**src/rtl/qc_shift_scheduler.sv**
```systemverilog
// qc_shift_scheduler: runs one QC-LDPC base-matrix row through an external LAT-stage
// right-rotate shifter, carrying valid/col/last/null tags alongside the shifter latency.
// Define SHIFT_SCHED_NULL_EN to enable null table entries (zeroed blocks, res_null flag).
module qc_shift_scheduler #(
    parameter int MAXZ = 81,
    parameter int NB   = 24,
    parameter int MB   = 12
) (
    input  logic                     CLK,
    input  logic                     rst,
    input  logic                     cfg_we,
    input  logic [$clog2(MB*NB)-1:0] cfg_addr,
    input  logic [$clog2(MAXZ):0]    cfg_data,
    input  logic                     start,
    input  logic [$clog2(MB)-1:0]    row_idx,
    output logic                     busy,
    output logic                     done,
    input  logic                     blk_valid,
    output logic                     blk_ready,
    input  logic [MAXZ-1:0]          blk_data,
    output logic [MAXZ-1:0]          sh_data,
    output logic [$clog2(MAXZ)-1:0]  sh_shift,
    input  logic [MAXZ-1:0]          sh_result,
    output logic                     res_valid,
    output logic [MAXZ-1:0]          res_data,
    output logic [$clog2(NB)-1:0]    res_col,
    output logic                     res_last,
    output logic                     res_null
);
    localparam int SW  = $clog2(MAXZ);
    localparam int LAT = SW;
    localparam int AW  = $clog2(MB*NB);
    localparam int RW  = $clog2(MB);
    localparam int CW  = $clog2(NB);
`ifdef SHIFT_SCHED_NULL_EN
    localparam int EW  = SW + 1;
`else
    localparam int EW  = SW;
`endif

    typedef enum logic [1:0] {IDLE, RUN, DRAIN} state_t;

    typedef struct packed {
        logic          v;
        logic          last;
        logic          nul;
        logic [CW-1:0] col;
    } tag_t;

    state_t        state_q;
    logic [RW-1:0] row_q;
    logic [CW-1:0] col_q;
    logic [SW-1:0] cnt_q;
    logic [EW-1:0] tbl_q [MB*NB];
    tag_t          tag_q [LAT];

    logic          accept;
    logic          col_last;
    logic          wr_en;
    logic          ent_null;
    logic [SW-1:0] ent_shift;
    logic [SW-1:0] wr_shift;
    logic [EW-1:0] wr_entry;
    logic [EW-1:0] entry;
    logic [AW-1:0] rd_addr;
    tag_t          tag_in;
    tag_t          tail;
    logic          unused_bits;

    // Table lookup for the current column, write-side shift reduction and output steering.
    always_comb begin
        accept    = state_q == RUN && blk_valid;
        col_last  = col_q == CW'(NB - 1);
        rd_addr   = AW'(row_q) * AW'(NB) + AW'(col_q);
        entry     = tbl_q[rd_addr];
        ent_shift = entry[SW-1:0];
        wr_en     = cfg_we && state_q == IDLE && {1'b0, cfg_addr} < (AW+1)'(MB*NB);
        wr_shift  = {1'b0, cfg_data[SW-1:0]} >= (SW+1)'(MAXZ) ? cfg_data[SW-1:0] - SW'(MAXZ)
                                                                : cfg_data[SW-1:0];
        tail      = tag_q[LAT-1];
`ifdef SHIFT_SCHED_NULL_EN
        ent_null    = entry[SW];
        wr_entry    = {cfg_data[SW], wr_shift};
        res_null    = tail.nul;
        unused_bits = 1'b0;
`else
        ent_null    = 1'b0;
        wr_entry    = wr_shift;
        res_null    = 1'b0;
        unused_bits = cfg_data[SW] ^ tail.nul;
`endif
        tag_in.v    = accept;
        tag_in.last = accept && col_last;
        tag_in.nul  = accept && ent_null;
        tag_in.col  = accept ? col_q : '0;
        busy        = state_q != IDLE;
        blk_ready   = state_q == RUN;
        sh_data     = accept && !ent_null ? blk_data : '0;
        sh_shift    = accept && !ent_null ? ent_shift : '0;
        res_valid   = tail.v;
        res_data    = tail.v ? sh_result : '0;
        res_col     = tail.col;
        res_last    = tail.last;
        done        = state_q == DRAIN && tail.v && tail.last;
    end

    // Shift table storage; deliberately not reset so contents survive rst.
    always_ff @(posedge CLK) begin
        if (wr_en) tbl_q[cfg_addr] <= wr_entry;
    end

    // Job sequencing: IDLE accepts start, RUN consumes NB blocks, DRAIN waits out the shifter.
    always_ff @(posedge CLK or posedge rst) begin
        if (rst) begin
            state_q <= IDLE;
            row_q   <= '0;
            col_q   <= '0;
            cnt_q   <= '0;
        end else begin
            case (state_q)
                IDLE: begin
                    if (start && {1'b0, row_idx} < (RW+1)'(MB)) begin
                        row_q   <= row_idx;
                        col_q   <= '0;
                        state_q <= RUN;
                    end
                end
                RUN: begin
                    if (accept) begin
                        col_q <= col_last ? '0 : col_q + CW'(1);
                        if (col_last) begin
                            cnt_q   <= '0;
                            state_q <= DRAIN;
                        end
                    end
                end
                DRAIN: begin
                    cnt_q <= cnt_q + SW'(1);
                    if (cnt_q == SW'(LAT - 1)) state_q <= IDLE;
                end
                default: state_q <= IDLE;
            endcase
        end
    end

    // Tag pipeline matching the shifter latency; cleared on reset so no stale result escapes.
    always_ff @(posedge CLK or posedge rst) begin
        if (rst) begin
            for (int i = 0; i < LAT; i++) tag_q[i] <= '0;
        end else begin
            tag_q[0] <= tag_in;
            for (int i = 1; i < LAT; i++) tag_q[i] <= tag_q[i-1];
        end
    end
endmodule

```
**config.mk**
```make
export PLATFORM = ihp-sg13g2
export DESIGN_NAME = qc_shift_scheduler
export DESIGN_NICKNAME = d
export VERILOG_FILES = /design/src/rtl/qc_shift_scheduler.sv
export SDC_FILE = /design/constraint.sdc
export NUM_CORES = 2
export LEC_CHECK = 0
export BUFFER_PORTS_ARGS = -buffer_cell sg13g2_buf_2
export CAP_MARGIN = 20
export CORE_UTILIZATION = 60
export CTS_CLUSTER_DIAMETER = 50
export CTS_CLUSTER_SIZE = 7
export DETAILED_ROUTE_END_ITERATION = 10
export PLACE_DENSITY_LB_ADDON = 0.08
export SLEW_MARGIN = 40
export SYNTH_ARGS = -nofsm -noshare
export SYNTH_HDL_FRONTEND = slang
export SYNTH_SLANG_ARGS = --single-unit
```
**constraint.sdc**
```tcl
create_clock -name CLK -period 3.15 [get_ports CLK]
set_input_delay 0.315 -clock CLK [delete_from_list [all_inputs] [get_ports CLK]]
set_output_delay 0.315 -clock CLK [all_outputs]
set_load 0.005 [all_outputs]
```
==> run metrics <==
width of the die=589 um; antenna diode count=0; average size of a mapped cell=20.7 sq um; number of violations reported at the end of detailed-routing iteration 0=5150; detailed placer's ending HPWL=313000 um; endpoint of the worst hold path=state_q[0]; Hold Crit Depth=3; worst-case vdd ir drop=29.9 mV; area occupied by registers=102000 sq um; setup slack of the critical path after layout=-0.0400 ns; Worst R2R Path Depth=8; number of distinct standard cells referenced by the synthesized netlist=41; worst slack at placement=-0.136 ns; clock root buffer master=sg13g2_buf_16; proportion of layout cells with a drive suffix above 1=12.8%; antenna viol nets, final=0; via count=75300; worst-margin pin slew=0.966 ns; Metal3 WL post-DR=182000 um; Cells after DPL=11500; clock tree from TritonCTS=done; via count of the first global-routing pass=75000; Synth Flop Type=sg13g2_dfrbpq_1; Synth warnings=1; arrival time at the worst endpoint=2.88 ns; violated checks=fanout limit, setup timing; Initial Utilization=60.2%; register-to-register setup slack=0.41 ns; CTS H-tree depth=6; num rows=146; nature of the critical path endpoint=primary output; footprint of the multi-input gates=67100 sq um; total track usage=14.8%; nets=12200; area share of the largest cell type after synthesis=55.5%; fill cell count=12700; total power draw=90500 uW; top cells by area in the synthesized netlist=sg13g2_dfrbpq_1 56%, sg13g2_mux4_1 9.7%, sg13g2_o21ai_1 5.7%, sg13g2_nand2_1 4.4%, sg13g2_a21oi_1 3.9%; flops & latches, synth=2083; tightest slew margin relative to the limit=61.5%; RSZ-0062 raised after global routing=true; min-delay src=start; area of the placeable core=305000 sq um; maximum fanout along the worst path=8; power density normalized to cell area=406 nW/um^2; netlist area before placement=184000 sq um; startpoint kind of the worst setup timing path=register; tap cells=0; overall overflow remaining after global route=0; number of max-fanout violations in the final report=1; first-pass GRT wire length=596000 um; Metal2 Wirelength=208000 um; largest area contributor in the netlist=sg13g2_dfrbpq_1; Static Leak=6.81 uW; reg-to-reg endpoint=tbl_q[117][3]; Reg2Reg Launch Point=state_q[1]; shortest clock period the worst path allows after layout=3.19 ns; final core utilization=73.0%; register area share after synthesis=55.5%; clock latency on the worst-skew pair=0.47 ns; total CTS buffers=425; DRC violations left=0; worst setup skew after layout=0.0141 ns; count of mapped cells out of synthesis=8900; total Metal4 wirelength after detailed routing=19800 um; result of the run=complete, but fails checks; class of the most critical setup path=register to primary output; Achievable Freq=313 MHz; full die area=346000 sq um; most repeated cell in the gate-level netlist after synthesis=sg13g2_dfrbpq_1; part of the cycle the worst path needs=101%; via density per instance=6.17; count of buffers inserted at the top-level ports=365; TritonCTS sink count=2083; final weighted congestion in routability-driven placement=0.502; Final Hold Viols=0; most numerous cell types in the synthesized netlist=2083 x sg13g2_dfrbpq_1, 1154 x sg13g2_o21ai_1, 1127 x sg13g2_nand2_1, 927 x sg13g2_nor2_1, 787 x sg13g2_a21oi_1; area growth from synthesis to layout=21.2%; type of the tightest min-delay check=primary input to register; clock transition at the registers of the reported paths=0.02 ns; overall routed net length=411000 um; antenna violations before repair=10; max-cap violations=0; detailed-route wire length per cell=33.7 um; drt pass-1 iters=5; number of top-level design ports=368; number of failing setup endpoints in the final timing report=2; post-route worst hold slack=0.163 ns; data required time of the worst path=2.83 ns; die height=589 um; pin count of the biggest net entering global routing=17; maximum clock path buffer count=4; number of max-slew violations in the final report=0; number of standard cells in the final layout excluding fillers=12200
[cell families after synthesis]
| kind of cell | Yosys count | synth area share [%] |
|---|---|---|
| other | 2 | 0.00790 |
| DFF | 2083 | 55.5 |
| and+or+nand+nor | 2775 | 11.9 |
| muxes | 837 | 13.4 |
| AOI/OAI and AO/OA | 2151 | 11.1 |
| xor gates and xnor gates | 11 | 0.0868 |
| buffers and inverters | 1041 | 8.07 |
[metrics by stage]
stage | cell area [sq um] | TNS [ns]
2_1_floorplan | 198000 | 0
3_3_place_gp | 198000 | -0.175
3_5_place_dp | 198000 | -0.203
4_1_cts | 222000 | -0.714
5_1_grt | 223000 | -1.35
6_report | 223000 | -0.0706
[worst max-delay path by stage]
| stage | start | end | depth (start not counted) |
|---|---|---|---|
| floorplan | col_q[0] | sh_shift[4] | 10 |
| global placement | row_q[1] | sh_shift[1] | 13 |
| detailed placement | row_q[1] | sh_shift[4] | 15 |
| CTS | col_q[0] | sh_shift[1] | 16 |
| global route | col_q[1] | sh_shift[4] | 13 |
| finish | col_q[0] | sh_shift[1] | 12 |
[flip-flops by register name, summed over array words and instances (netlist names)]
| signal | cells |
|---|---|
| tag_q | 42 |
| col_q | 5 |
| cnt_q | 7 |
| tbl_q | 2016 |
| state_q | 2 |
| res_last | 1 |
| res_valid | 1 |
| row_q | 4 |
| res_col | 5 |
[final cells by class]
| type | instances | area share [%] |
|---|---|---|
| Multi-Input combinational cell | 5774 | 30.1 |
| Sequential cell | 2083 | 45.8 |
| Clock buffer | 508 | 9.97 |
| Tie cell | 2017 | 6.57 |
| Clock inverter | 105 | 0.318 |
| Timing Repair Buffer | 1691 | 7.20 |
| Inverter | 14 | 0.0350 |
[worst max-delay path: stages (launching register included)]
cell             delay, ns
sg13g2_dfrbpq_2       0.23
sg13g2_buf_2          0.16
sg13g2_buf_2          0.16
sg13g2_buf_4          0.18
sg13g2_mux4_1         0.20
sg13g2_mux4_1         0.23
sg13g2_or2_1          0.10
sg13g2_o21ai_1        0.14
sg13g2_nand4_1        0.10
sg13g2_nand4_1        0.21
sg13g2_a221oi_1       0.39
sg13g2_buf_4          0.23
sg13g2_buf_8          0.07
[routing by layer]
metal	GRT usage [%]	part of all wire, %
Metal2	35.7	51
Metal4	0.715	4.8
Metal5	0	0.080
Metal3	23.8	44
[cells in the final DEF (no fill, tap or decap), types with 8 or more instances in the layout]
| cell | n |
|---|---|
| sg13g2_a21o_1 | 13 |
| sg13g2_a21oi_1 | 775 |
| sg13g2_a21oi_2 | 74 |
| sg13g2_a221oi_1 | 74 |
| sg13g2_a22oi_1 | 61 |
| sg13g2_and2_1 | 183 |
| sg13g2_buf_1 | 909 |
| sg13g2_buf_16 | 486 |
| sg13g2_buf_2 | 581 |
| sg13g2_buf_4 | 96 |
| sg13g2_buf_8 | 122 |
| sg13g2_dfrbpq_1 | 2076 |
| sg13g2_inv_1 | 66 |
| sg13g2_inv_2 | 41 |
| sg13g2_inv_4 | 12 |
| sg13g2_mux2_1 | 363 |
| sg13g2_mux4_1 | 469 |
| sg13g2_nand2_1 | 1121 |
| sg13g2_nand2b_1 | 224 |
| sg13g2_nand3_1 | 74 |
| sg13g2_nand4_1 | 25 |
| sg13g2_nor2_1 | 923 |
| sg13g2_nor2_2 | 111 |
| sg13g2_nor2b_1 | 17 |
| sg13g2_nor3_1 | 36 |
| sg13g2_nor4_2 | 8 |
| sg13g2_o21ai_1 | 1154 |
| sg13g2_or2_1 | 18 |
| sg13g2_tiehi | 2016 |
| sg13g2_xnor2_1 | 8 |
[power by group]
part	internal, uW	total (uW)	switching, uW
clock	22700	32300	9670
combinational	11200	21500	10200
sequential	36500	36700	215
[repair_timing]
action / 4_1_cts / 5_1_grt
endpoints found under the setup margin: 7 / 7
hold buffers: 5 / 0
pin swaps: 39 / 44
gates resized for setup: 258 / 88
setup buffers: 24 / 19
hold endpoints to repair: 7 / 0
Power figures use the tool's default switching activity.
